==> src/rtl/salamander_pkg.sv <==
`default_nettype none
// ============================================================================
//  Module      : salamander_pkg
//  Description : Shared definitions for the Salamander-4 datapath: opcode
//                constants (common to ALU and control), control FSM state
//                enum and instruction field helpers.
//  Revision    : 1.0 - initial release
// ============================================================================
package salamander_pkg;

    // Instruction word layout: [11:8] opcode, [7:0] address / jump target
    localparam int c_INSTR_W = 12;
    localparam int c_OPC_MSB = 11;
    localparam int c_OPC_LSB = 8;
    localparam int c_ARG_MSB = 7;
    localparam int c_ARG_LSB = 0;

    typedef logic [3:0] opcode_t;

    localparam opcode_t c_OP_ADD = 4'h0;
    localparam opcode_t c_OP_SUB = 4'h1;
    localparam opcode_t c_OP_AND = 4'h2;
    localparam opcode_t c_OP_OR  = 4'h3;
    localparam opcode_t c_OP_XOR = 4'h4;
    localparam opcode_t c_OP_NOT = 4'h5;
    localparam opcode_t c_OP_LD  = 4'h6;
    localparam opcode_t c_OP_ST  = 4'h7;
    localparam opcode_t c_OP_INC = 4'h8;
    localparam opcode_t c_OP_DEC = 4'h9;
    localparam opcode_t c_OP_SHL = 4'hA;
    localparam opcode_t c_OP_SHR = 4'hB;
    localparam opcode_t c_OP_HLT = 4'hC;
    localparam opcode_t c_OP_JZ  = 4'hD;
    localparam opcode_t c_OP_JNZ = 4'hE;
    localparam opcode_t c_OP_NOP = 4'hF;

    typedef enum logic [2:0] {
        ST_FETCH  = 3'd0,
        ST_DECODE = 3'd1,
        ST_MEM    = 3'd2,
        ST_EXEC   = 3'd3,
        ST_HALT   = 3'd4
    } state_t;

    function automatic opcode_t opcode_of(input logic [c_INSTR_W-1:0] instr);
        return instr[c_OPC_MSB:c_OPC_LSB];
    endfunction

    function automatic logic [7:0] arg_of(input logic [c_INSTR_W-1:0] instr);
        return instr[c_ARG_MSB:c_ARG_LSB];
    endfunction

endpackage
`default_nettype wire

==> src/rtl/control_unit_if.sv <==
`default_nettype none
// ============================================================================
//  Module      : control_unit_if
//  Description : Bus bundle between the control unit and its environment:
//                program memory port, data memory port and ALU drive/return.
//                master = control unit side, slave = memories + ALU side.
//  Revision    : 1.0 - initial release
// ============================================================================
interface control_unit_if #(
    parameter int SIZE = 8,
    parameter int AW   = 8
);
    logic [AW-1:0]   prog_addr;
    logic            prog_re;
    logic [11:0]     prog_data;

    logic [AW-1:0]   data_addr;
    logic            data_re;
    logic [SIZE-1:0] data_rdata;
    logic            data_we;
    logic [SIZE-1:0] data_wdata;

    logic            alu_ce;
    logic [3:0]      alu_op;
    logic [SIZE-1:0] alu_left;
    logic [SIZE-1:0] alu_right;
    logic            alu_carry_in;
    logic            alu_carry_out;
    logic [SIZE-1:0] alu_result;

    modport master (
        output prog_addr, prog_re,
        input  prog_data,
        output data_addr, data_re, data_we, data_wdata,
        input  data_rdata,
        output alu_ce, alu_op, alu_left, alu_right, alu_carry_in,
        input  alu_carry_out, alu_result
    );

    modport slave (
        input  prog_addr, prog_re,
        output prog_data,
        input  data_addr, data_re, data_we, data_wdata,
        output data_rdata,
        input  alu_ce, alu_op, alu_left, alu_right, alu_carry_in,
        output alu_carry_out, alu_result
    );
endinterface
`default_nettype wire

==> src/rtl/control_unit_instr_decode.sv <==
`default_nettype none
// ============================================================================
//  Module      : instr_decode
//  Description : Combinational opcode classifier.
//  Ports       : opcode        in  4 - instruction opcode
//                needs_mem     out 1 - operand fetched from data memory
//                writes_acc    out 1 - result committed to ACC / zero flag
//                writes_mem    out 1 - result written to data memory
//                is_jump       out 1 - conditional jump (JZ / JNZ)
//                is_halt       out 1 - HLT
//                updates_carry out 1 - carry flag takes ALU carry_out
//  Revision    : 1.0 - initial release
// ============================================================================
module instr_decode
    import salamander_pkg::*;
(
    input  opcode_t opcode,
    output logic    needs_mem,
    output logic    writes_acc,
    output logic    writes_mem,
    output logic    is_jump,
    output logic    is_halt,
    output logic    updates_carry
);
    always_comb begin
        needs_mem     = 1'b0;
        writes_acc    = 1'b0;
        writes_mem    = 1'b0;
        is_jump       = 1'b0;
        is_halt       = 1'b0;
        updates_carry = 1'b0;
        case (opcode)
            c_OP_ADD, c_OP_SUB: begin
                needs_mem     = 1'b1;
                writes_acc    = 1'b1;
                updates_carry = 1'b1;
            end
            c_OP_AND, c_OP_OR, c_OP_XOR, c_OP_LD: begin
                needs_mem  = 1'b1;
                writes_acc = 1'b1;
            end
            c_OP_NOT, c_OP_INC, c_OP_DEC, c_OP_SHL, c_OP_SHR: begin
                writes_acc = 1'b1;
            end
            c_OP_ST:            writes_mem = 1'b1;
            c_OP_HLT:           is_halt    = 1'b1;
            c_OP_JZ, c_OP_JNZ:  is_jump    = 1'b1;
            c_OP_NOP: begin
            end
            default: begin
            end
        endcase
    end
endmodule
`default_nettype wire

==> src/rtl/control_unit.sv <==
`default_nettype none
// ============================================================================
//  Module      : control_unit
//  Description : Salamander-4 sequencing engine. Fetches 12-bit instructions,
//                decodes them, fetches memory operands, drives the ALU and
//                commits results to ACC, flags, data memory or PC.
//  Ports       : clk, rst      - clock, synchronous active-high reset
//                run           - fetch enable (sampled in FETCH only)
//                bus (master)  - program memory, data memory and ALU bundle
//                acc, pc       - accumulator and program counter
//                carry_flag, zero_flag - status flags
//                halted        - high while in HALT
//  Revision    : 1.0 - initial release
// ============================================================================
module control_unit
    import salamander_pkg::*;
#(
    parameter int SIZE = 8,
    parameter int AW   = 8
) (
    input  logic            clk,
    input  logic            rst,
    input  logic            run,
    control_unit_if.master  bus,
    output logic [SIZE-1:0] acc,
    output logic [AW-1:0]   pc,
    output logic            carry_flag,
    output logic            zero_flag,
    output logic            halted
);
    state_t          r_state;
    logic [11:0]     r_ir;
    logic [SIZE-1:0] r_acc;
    logic [AW-1:0]   r_pc;
    logic            r_carry;
    logic            r_zero;

    opcode_t         w_opcode;
    logic            w_needs_mem;
    logic            w_writes_acc;
    logic            w_writes_mem;
    logic            w_is_jump;
    logic            w_is_halt;
    logic            w_updates_carry;
    logic            w_jump_taken;
    logic [AW-1:0]   w_target;

    // In DECODE the instruction is still on the program bus (IR loads at the
    // end of that cycle); afterwards the opcode comes from IR.
    assign w_opcode = (r_state == ST_DECODE) ? opcode_of(bus.prog_data)
                                             : opcode_of(r_ir);
    assign w_target = AW'(arg_of(bus.prog_data));

    instr_decode u_decode (
        .opcode        (w_opcode),
        .needs_mem     (w_needs_mem),
        .writes_acc    (w_writes_acc),
        .writes_mem    (w_writes_mem),
        .is_jump       (w_is_jump),
        .is_halt       (w_is_halt),
        .updates_carry (w_updates_carry)
    );

    // Flag tested is the committed one: the previous EXEC updated it already.
    assign w_jump_taken = w_is_jump &&
                          ((w_opcode == c_OP_JZ) ? r_zero : !r_zero);

    always_ff @(posedge clk) begin
        if (rst) begin
            r_state <= ST_FETCH;
            r_ir    <= '0;
            r_acc   <= '0;
            r_pc    <= '0;
            r_carry <= 1'b0;
            r_zero  <= 1'b0;
        end else begin
            case (r_state)
                ST_FETCH: begin
                    if (run) r_state <= ST_DECODE;
                end
                ST_DECODE: begin
                    r_ir <= bus.prog_data;
                    r_pc <= w_jump_taken ? w_target : r_pc + 1'b1;
                    if (w_is_halt)                         r_state <= ST_HALT;
                    else if (w_needs_mem)                  r_state <= ST_MEM;
                    else if (w_writes_acc || w_writes_mem) r_state <= ST_EXEC;
                    else                                   r_state <= ST_FETCH;
                end
                ST_MEM: begin
                    r_state <= ST_EXEC;
                end
                ST_EXEC: begin
                    if (w_writes_acc) begin
                        r_acc  <= bus.alu_result;
                        r_zero <= (bus.alu_result == '0);
                    end
                    if (w_updates_carry) r_carry <= bus.alu_carry_out;
                    r_state <= ST_FETCH;
                end
                ST_HALT: begin
                    r_state <= ST_HALT;
                end
                default: begin
                    r_state <= ST_FETCH;
                end
            endcase
        end
    end

    // Strobes and ALU drive are decoded from state; rst masks them so that an
    // abandoned instruction never issues a write in the reset cycle.
    always_comb begin
        bus.prog_addr  = r_pc;
        bus.prog_re    = 1'b0;
        bus.data_addr  = AW'(arg_of(r_ir));
        bus.data_re    = 1'b0;
        bus.data_we    = 1'b0;
        bus.data_wdata = '0;
        bus.alu_ce     = 1'b0;
        bus.alu_op     = '0;
        bus.alu_right  = '0;
        if (!rst) begin
            case (r_state)
                ST_FETCH: bus.prog_re = run;
                ST_MEM:   bus.data_re = 1'b1;
                ST_EXEC: begin
                    bus.alu_ce    = 1'b1;
                    bus.alu_op    = opcode_of(r_ir);
                    bus.alu_right = w_needs_mem ? bus.data_rdata : '0;
                    if (w_writes_mem) begin
                        bus.data_we    = 1'b1;
                        bus.data_wdata = bus.alu_result;
                    end
                end
                default: begin
                end
            endcase
        end
    end

    assign bus.alu_left     = r_acc;
    assign bus.alu_carry_in = 1'b0;

    assign acc        = r_acc;
    assign pc         = r_pc;
    assign carry_flag = r_carry;
    assign zero_flag  = r_zero;
    assign halted     = (r_state == ST_HALT);
endmodule
`default_nettype wire

==> src/flat_wrapper.sv <==
// flat-port wrapper written by rule: the top's interface ports become plain ports
module control_unit_flat import salamander_pkg::*;
#(
    parameter int SIZE = 8,
    parameter int AW   = 8
)
  (clk, rst, run, acc, pc, carry_flag, zero_flag, halted, bus_prog_addr, bus_prog_re, bus_prog_data, bus_data_addr, bus_data_re, bus_data_we, bus_data_wdata, bus_data_rdata, bus_alu_ce, bus_alu_op, bus_alu_left, bus_alu_right, bus_alu_carry_in, bus_alu_carry_out, bus_alu_result);
  control_unit_if #(.SIZE(SIZE), .AW(AW)) bus_i ();
  input  logic clk;
  input  logic rst;
  input  logic run;
  output logic [SIZE-1:0] acc;
  output logic [AW-1:0] pc;
  output logic carry_flag;
  output logic zero_flag;
  output logic halted;
  output wire logic [$bits(bus_i.prog_addr)-1:0] bus_prog_addr;
  output wire logic [$bits(bus_i.prog_re)-1:0] bus_prog_re;
  input wire logic [$bits(bus_i.prog_data)-1:0] bus_prog_data;
  output wire logic [$bits(bus_i.data_addr)-1:0] bus_data_addr;
  output wire logic [$bits(bus_i.data_re)-1:0] bus_data_re;
  output wire logic [$bits(bus_i.data_we)-1:0] bus_data_we;
  output wire logic [$bits(bus_i.data_wdata)-1:0] bus_data_wdata;
  input wire logic [$bits(bus_i.data_rdata)-1:0] bus_data_rdata;
  output wire logic [$bits(bus_i.alu_ce)-1:0] bus_alu_ce;
  output wire logic [$bits(bus_i.alu_op)-1:0] bus_alu_op;
  output wire logic [$bits(bus_i.alu_left)-1:0] bus_alu_left;
  output wire logic [$bits(bus_i.alu_right)-1:0] bus_alu_right;
  output wire logic [$bits(bus_i.alu_carry_in)-1:0] bus_alu_carry_in;
  input wire logic [$bits(bus_i.alu_carry_out)-1:0] bus_alu_carry_out;
  input wire logic [$bits(bus_i.alu_result)-1:0] bus_alu_result;
  assign bus_prog_addr = bus_i.prog_addr;
  assign bus_prog_re = bus_i.prog_re;
  assign bus_i.prog_data = bus_prog_data;
  assign bus_data_addr = bus_i.data_addr;
  assign bus_data_re = bus_i.data_re;
  assign bus_data_we = bus_i.data_we;
  assign bus_data_wdata = bus_i.data_wdata;
  assign bus_i.data_rdata = bus_data_rdata;
  assign bus_alu_ce = bus_i.alu_ce;
  assign bus_alu_op = bus_i.alu_op;
  assign bus_alu_left = bus_i.alu_left;
  assign bus_alu_right = bus_i.alu_right;
  assign bus_alu_carry_in = bus_i.alu_carry_in;
  assign bus_i.alu_carry_out = bus_alu_carry_out;
  assign bus_i.alu_result = bus_alu_result;
  control_unit #(.SIZE(SIZE), .AW(AW)) u_core (.clk(clk), .rst(rst), .run(run), .bus(bus_i), .acc(acc), .pc(pc), .carry_flag(carry_flag), .zero_flag(zero_flag), .halted(halted));
endmodule
==> config.mk <==
export PLATFORM = asap7
export DESIGN_NAME = control_unit_flat
export DESIGN_NICKNAME = d
export VERILOG_FILES = /design/src/rtl/salamander_pkg.sv /design/src/rtl/control_unit_if.sv /design/src/rtl/control_unit_instr_decode.sv /design/src/rtl/control_unit.sv /design/src/flat_wrapper.sv
export SDC_FILE = /design/constraint.sdc
export NUM_CORES = 1
export LEC_CHECK = 0
export BUFFER_PORTS_ARGS = -buffer_cell BUFx2_ASAP7_75t_R
export CORE_ASPECT_RATIO = 0.8
export CORE_UTILIZATION = 50
export CORNER = WC
export CTS_CLUSTER_SIZE = 16
export DETAILED_ROUTE_END_ITERATION = 10
export PLACE_DENSITY = 0.89
export SLEW_MARGIN = 20
export SYNTH_ARGS = -nofsm -noshare
export SYNTH_HDL_FRONTEND = slang
export SYNTH_HIERARCHICAL = 1
export SYNTH_MINIMUM_KEEP_SIZE = 0
export SYNTH_SLANG_ARGS = --single-unit
==> constraint.sdc <==
# times in ps, capacitances in fF
create_clock -name clk -period 710 [get_ports clk]
set_clock_uncertainty 20 [all_clocks]
set_input_delay 35.5 -clock clk [delete_from_list [all_inputs] [get_ports clk]]
set_output_delay 35.5 -clock clk [all_outputs]
set_load 1 [all_outputs]
==> results.toml, run 1 <==
[routing]
vias = 2784
wl_per_cell_um = 1.75
first_pass_iters = 5
drc = 0
drt_iter0_markers = 80
routed_wl_um = 730
via_per_inst = 6.66
antenna_left = 0

[global_route]
overflow = 0
grt.total_usage = 0.0878
grt_start_max_net_pins = 44
grt_pass1_vias = 2564
grt_pass1_wl_um = 1170

[cells_and_area]
area_delta_synth_final_pct = 20.2
stdcell_area_um2 = 38.5
layout.nets = 397
drive_above_1_share = 0.527
insertedDiodeCount = 0
final_cell_mix = "BUFx2, INVx1, DFFHQNx1"
final_common_cell = "BUFx2"

[logic_synthesis]
synthAdderAreaFrac = 0
ys_ff_latch = 33
synthSimpleGateAreaFrac = 0.290
synth.distinct_cells = 27
synth_seq_area_share = 0.300
synth_comb_area_leader = "simple AND/OR/NAND/NOR gates"
yosys_warnings = 34
synthCells = 298
synth-compound-area-share = 0.204
synth_nets = 330
synthesis.area_um2 = 32.0
avgSynthCellArea_um2 = 0.108
synth_xor_xnor_area_share = 0.00546

[setup_path]
reg2regPathDepth = 10
timing.rr.start = "u_core/r_state[1]"
crit_path_max_fanout = 9
critPathArrivalTime_ps = 605
startpoint_type = "register"
worst_ep_required_time_ps = 655
endpoint_kind = "output port"
r2r-end = "u_core/bus.prog_addr[1]"
crit_type = "register to output port"
r2r_slack_ps = 80

[timing]
timing_max_transition_violations_final = 0
period_share = 0.931
finalSetupTns_ps = 0
worst_slack_ps = 49.1
min_period_ps = 661
rsz0062_at_grt = "no"
slew_headroom = 0.382
fmax_ghz = 1.51
worst_pin_slew_ps = 198
finalHoldViolations = 0
setup-violations-final = 0

[clocking]
cts.sinks = 33
tritoncts.num_buffers = 5
cts-htree-levels = 2
postCtsSetupRepairBufs = 0
max-clock-path-buffers = 2
cts_tree = "done"
root_buffer = "BUFx2"
clkTransAtPathRegs_ps = 52
insertion_delay_ps = 78

[floorplanning]
fp.dieW_um = 11.0
die_y_um = 9.16
initial_core_util = 0.512
core_um2 = 62.5
rows = 26
io_pins = 100
dieArea_um2 = 100

[placed_design]
io_buffers = 98
place_area_um2 = 36.5
dp_hpwl_um = 544
routabilityCongestion = 0.543
place_ws_ps = 88.3

[power_and_ir_drop]
p_per_area_nw_per_um2 = 4430
leakagePower_nw = 547
p_total_uw = 170
peakVddDrop_v = 0.00137

[min_path]
worstHoldStart = "rst"
hold_depth = 3
hold_end = "u_core/bus.prog_addr[1]"
hold_path.class = "primary input to register"

[job]
max_cap_viol_count = 0

[run_status]
status = "complete, no violations"
==> worst max-delay path, cell delays in order, from the launching register on <==
cell	delay [ps]
DFFHQNx1	115
INVx1	41
OR3x1	79
NAND2x1	28
OA21x2	53
AND4x2	64
AND3x1	72
AND2x2	47
BUFx2	28
==> state kept, by name, summed over array words and instances (netlist names) <==
register              count
u_core/zero_flag          1
u_core/r_ir              12
u_core/bus.prog_addr      8
u_core/acc                8
u_core/r_state            3
u_core/carry_flag         1
==> routing by layer <==
layer  global-route usage  vias to the layer above  wire (µm)
M1                      -                     1093          -
M2                  0.183                     1414        251
M3                  0.160                      223        335
M4                 0.0438                       54         96
M5                 0.0443                        0         46
M6                      0                        0          0
M7                      0                        -          0
==> report_power, final <==
group / internal (mW) / switching (mW)
clock network: 0.00914 / 0.0148
logic: 0.0384 / 0.0397
registers: 0.0593 / 0.00851
==> Yosys cell counts, drive strengths merged <==
cell,instances,area share
OR4,2,0.0064
AOI21,1,0.0036
AND5,2,0.0073
TIELO,1,0.0014
AO21,16,0.044
OA21,6,0.019
OR5,4,0.015
INV,45,0.062
AND4,10,0.032
XOR2,1,0.0055
BUF,59,0.14
AND3,25,0.069
OR2,8,0.022
NAND2,12,0.033
NOR2,13,0.035
AO211,1,0.0073
AO221,7,0.032
NAND3,1,0.0050
OR3,6,0.016
AND2,18,0.049
OA211,27,0.098
DFFHQN,33,0.30
==> through the flow <==
stage / util / cells / hold WS [ps]
2_1_floorplan: - / 298 / 51.6
3_3_place_gp: 0.583 / 391 / 71.5
3_5_place_dp: 0.583 / 391 / 72.5
4_1_cts: 0.614 / 417 / 5.27
5_1_grt: 0.616 / 418 / 2.92
6_report: 0.616 / 418 / 9.84
==> final cells by class <==
| class | count | area, µm² |
|---|---|---|
| fillers | 341 | 24.0 |
| multi-input cells | 160 | 16.0 |
| flip-flops and latches | 33 | 9.62 |
| repair buffers | 119 | 8.68 |
| inverters | 45 | 2.00 |
| well taps | 52 | 1.52 |
| clock buffers | 7 | 0.554 |
| clock inverters | 1 | 0.0729 |
| tie cells | 1 | 0.0437 |
==> cell families (layout without fill, tap and decap cells) <==
logic type,Yosys count,in the layout
AOI/OAI and AO/OA,58,58
xor gates and xnor gates,1,1
buffers and inverters,104,172
DFF,33,33
other,1,1
and+or+nand+nor,101,101
==> how the worst max path moves through the flow <==
stage / startpoint / to / slack, ps / cells past startpoint
finish: u_core/r_state[1] / bus_data_wdata[7] / 49 / 8
global route: u_core/r_state[1] / bus_data_wdata[4] / 26 / 8
CTS: u_core/r_state[1] / bus_data_wdata[5] / 54 / 8
detailed placement: u_core/r_state[1] / u_core/bus.prog_addr[1] / 88 / 10
global placement: u_core/r_state[1] / u_core/bus.prog_addr[1] / 102 / 10
floorplan: u_core/r_state[0] / u_core/bus.prog_addr[1] / 78 / 12
==> repair_timing <==
action | CTS | global route
resized for setup | 0 | 0
endpoints found under the hold margin | 18 | 1
hold buffers | 18 | 1
Note: power is estimated with default switching activity, not from simulation.
==> run 2: changes to the inputs <==
--- a/config.mk
+++ b/config.mk
@@ -11,7 +11,7 @@
 export CORNER = WC
 export CTS_CLUSTER_SIZE = 16
 export DETAILED_ROUTE_END_ITERATION = 10
-export PLACE_DENSITY = 0.89
+export PLACE_DENSITY = 0.79
 export SLEW_MARGIN = 20
 export SYNTH_ARGS = -nofsm -noshare
 export SYNTH_HDL_FRONTEND = slang
==> results.toml, run 2 (synthesis gave the netlist of run 1 again) <==
[min_path]
hold_end = "u_core/carry_flag"
hold_depth = 3
hold_path.class = "primary input to register"
worstHoldStart = "bus_alu_carry_out"

[clocking]
postCtsSetupRepairBufs = 0
ctsResizeCount = 0
insertion_delay_ps = 76
cts.sinks = 33
tritoncts.num_buffers = 5
max-clock-path-buffers = 2
clkTransAtPathRegs_ps = 48
cts-htree-levels = 2
root_buffer = "BUFx2"
cts_tree = "done"

[setup_path]
crit_family = "simple AND/OR/NAND/NOR gates"
endpoint_kind = "output port"
r2r-end = "u_core/bus.prog_addr[1]"
cp_cell_sequence = "INVx1 > OR3x1 > NAND2x1 > OA21x2 > AND4x2 > AND3x1 > AND2x2 > BUFx2"
cp.buffers_inverters = 2
timing.rr.start = "u_core/r_state[1]"
startpoint_type = "register"
slowest_delay_ps = 115
reg2regPathDepth = 10
r2r_slack_ps = 80
worst_ep_required_time_ps = 655
crit_type = "register to output port"
crit_path_max_fanout = 9
cp_slowest_cell = "DFFHQNx1"
critPathArrivalTime_ps = 605

[floorplanning]
io_pins = 100
dieArea_um2 = 100
fp.dieW_um = 11.0
initial_core_util = 0.512
die_y_um = 9.16
core_um2 = 62.5
rows = 26

[routing]
antenna_left = 0
first_pass_iters = 4
via_per_inst = 6.56
drt_iter0_markers = 79
vias = 2742
routed_wl_um = 707
drc = 0
wl_per_cell_um = 1.69

[placed_design]
io_buffers = 98
routabilityCongestion = 0.526
place_ws_ps = 86.9
dp_hpwl_um = 542

[power_and_ir_drop]
peakVddDrop_v = 0.00145
seqPwrFrac = 0.400
p_sw_uw = 61.9
clkPwrFrac = 0.140
p_int_uw = 107
switching_share = 0.366
p_comb_frac = 0.460
p_per_area_nw_per_um2 = 4400
leakagePower_nw = 547

[global_route]
overflow = 0
grt_start_max_net_pins = 26
grt_pass1_vias = 2533
grt.total_usage = 0.0855
grt_pass1_wl_um = 1130

[job]
max_cap_viol_count = 0

[cells_and_area]
layout.nets = 397
final_common_cell = "BUFx2"
insertedDiodeCount = 0
largest-register = "u_core/r_ir"
final_cell_mix = "BUFx2, INVx1, DFFHQNx1"
num-fill-cells = 352
area_delta_synth_final_pct = 20.2
largest_reg_flops = 12
drive_above_1_share = 0.527

[run_status]
status = "complete, no violations"

[timing]
fmax_ghz = 1.52
rsz0062_at_grt = "no"
worst_pin_slew_ps = 178
timing_max_transition_violations_final = 0
finalHoldViolations = 0
setup-violations-final = 0
finalSetupTns_ps = 0
min_period_ps = 660
period_share = 0.930
worst_slack_ps = 50.0
slew_headroom = 0.443
## run 2: final cells by class
cell class              instances  area, µm²  share of cell area
clock buffers                   7      0.554              0.0144
clock inverters                 1     0.0729             0.00189
inverters                      45       2.00              0.0519
multi-input cells             160       16.0               0.416
flip-flops and latches         33       9.62               0.250
well taps                      52       1.52              0.0394
tie cells                       1     0.0437             0.00114
repair buffers                119       8.68               0.225
## run 2: metal layers
metal / routed length (µm) / vias to the layer above / GRT usage
M1: - / 1094 / -
M2: 253 / 1384 / 0.182
M3: 327 / 205 / 0.158
M4: 83 / 59 / 0.0382
M5: 43 / 0 / 0.0414
M6: 0 / 0 / 0
M7: 0 / - / 0
## run 2: worst reg2reg max path, stage delays in order, from the launching register on
cell	delay [ps]
DFFHQNx1	115
INVx1	40
OR3x1	79
NAND2x1	28
OA21x2	52
XOR2x1	37
AND3x2	46
AND2x2	33
NAND3x1	35
NAND2x1	64
AO221x1	62
## run 2: through the flow
| step | utilization | instance area [µm²] | total power, mW | hold slack [ps] | std cells |
|---|---|---|---|---|---|
| 2_1_floorplan | - | 32.0 | 0.139 | 51.6 | 298 |
| 3_3_place_gp | 0.585 | 36.6 | 0.145 | 71.5 | 392 |
| 3_5_place_dp | 0.585 | 36.6 | 0.146 | 71.7 | 392 |
| 4_1_cts | 0.616 | 38.5 | 0.170 | 6.60 | 418 |
| 5_1_grt | 0.616 | 38.5 | 0.176 | 1.21 | 418 |
| 6_report | 0.616 | 38.5 | 0.169 | 7.53 | 418 |
## run 2: repair_timing
| action | 4_1_cts | 5_1_grt |
|---|---|---|
| hold buffers | 18 | 0 |
| endpoints found under the setup margin | 0 | 0 |
| endpoints found under the hold margin | 18 | 0 |
## run 2: power groups by stage
stage | Clock [mW] | Combinational, mW | Sequential (mW)
6_report | 0.0237 | 0.0778 | 0.0677
5_1_grt | 0.0253 | 0.0822 | 0.0684
4_1_cts | 0.0239 | 0.0780 | 0.0677
3_5_place_dp | 0 | 0.0764 | 0.0698
3_3_place_gp | 0 | 0.0756 | 0.0697
2_1_floorplan | 0 | 0.0717 | 0.0669
## run 2: worst max path at each step
stage	depth (start not counted)	endpoint	start
2_1_floorplan	12	u_core/bus.prog_addr[1]	u_core/r_state[0]
3_3_place_gp	10	u_core/bus.prog_addr[1]	u_core/r_state[1]
3_5_place_dp	10	u_core/bus.prog_addr[1]	u_core/r_state[1]
4_1_cts	8	bus_data_wdata[3]	u_core/r_state[1]
5_1_grt	8	bus_data_wdata[3]	u_core/r_state[1]
6_report	8	bus_data_wdata[0]	u_core/r_state[1]
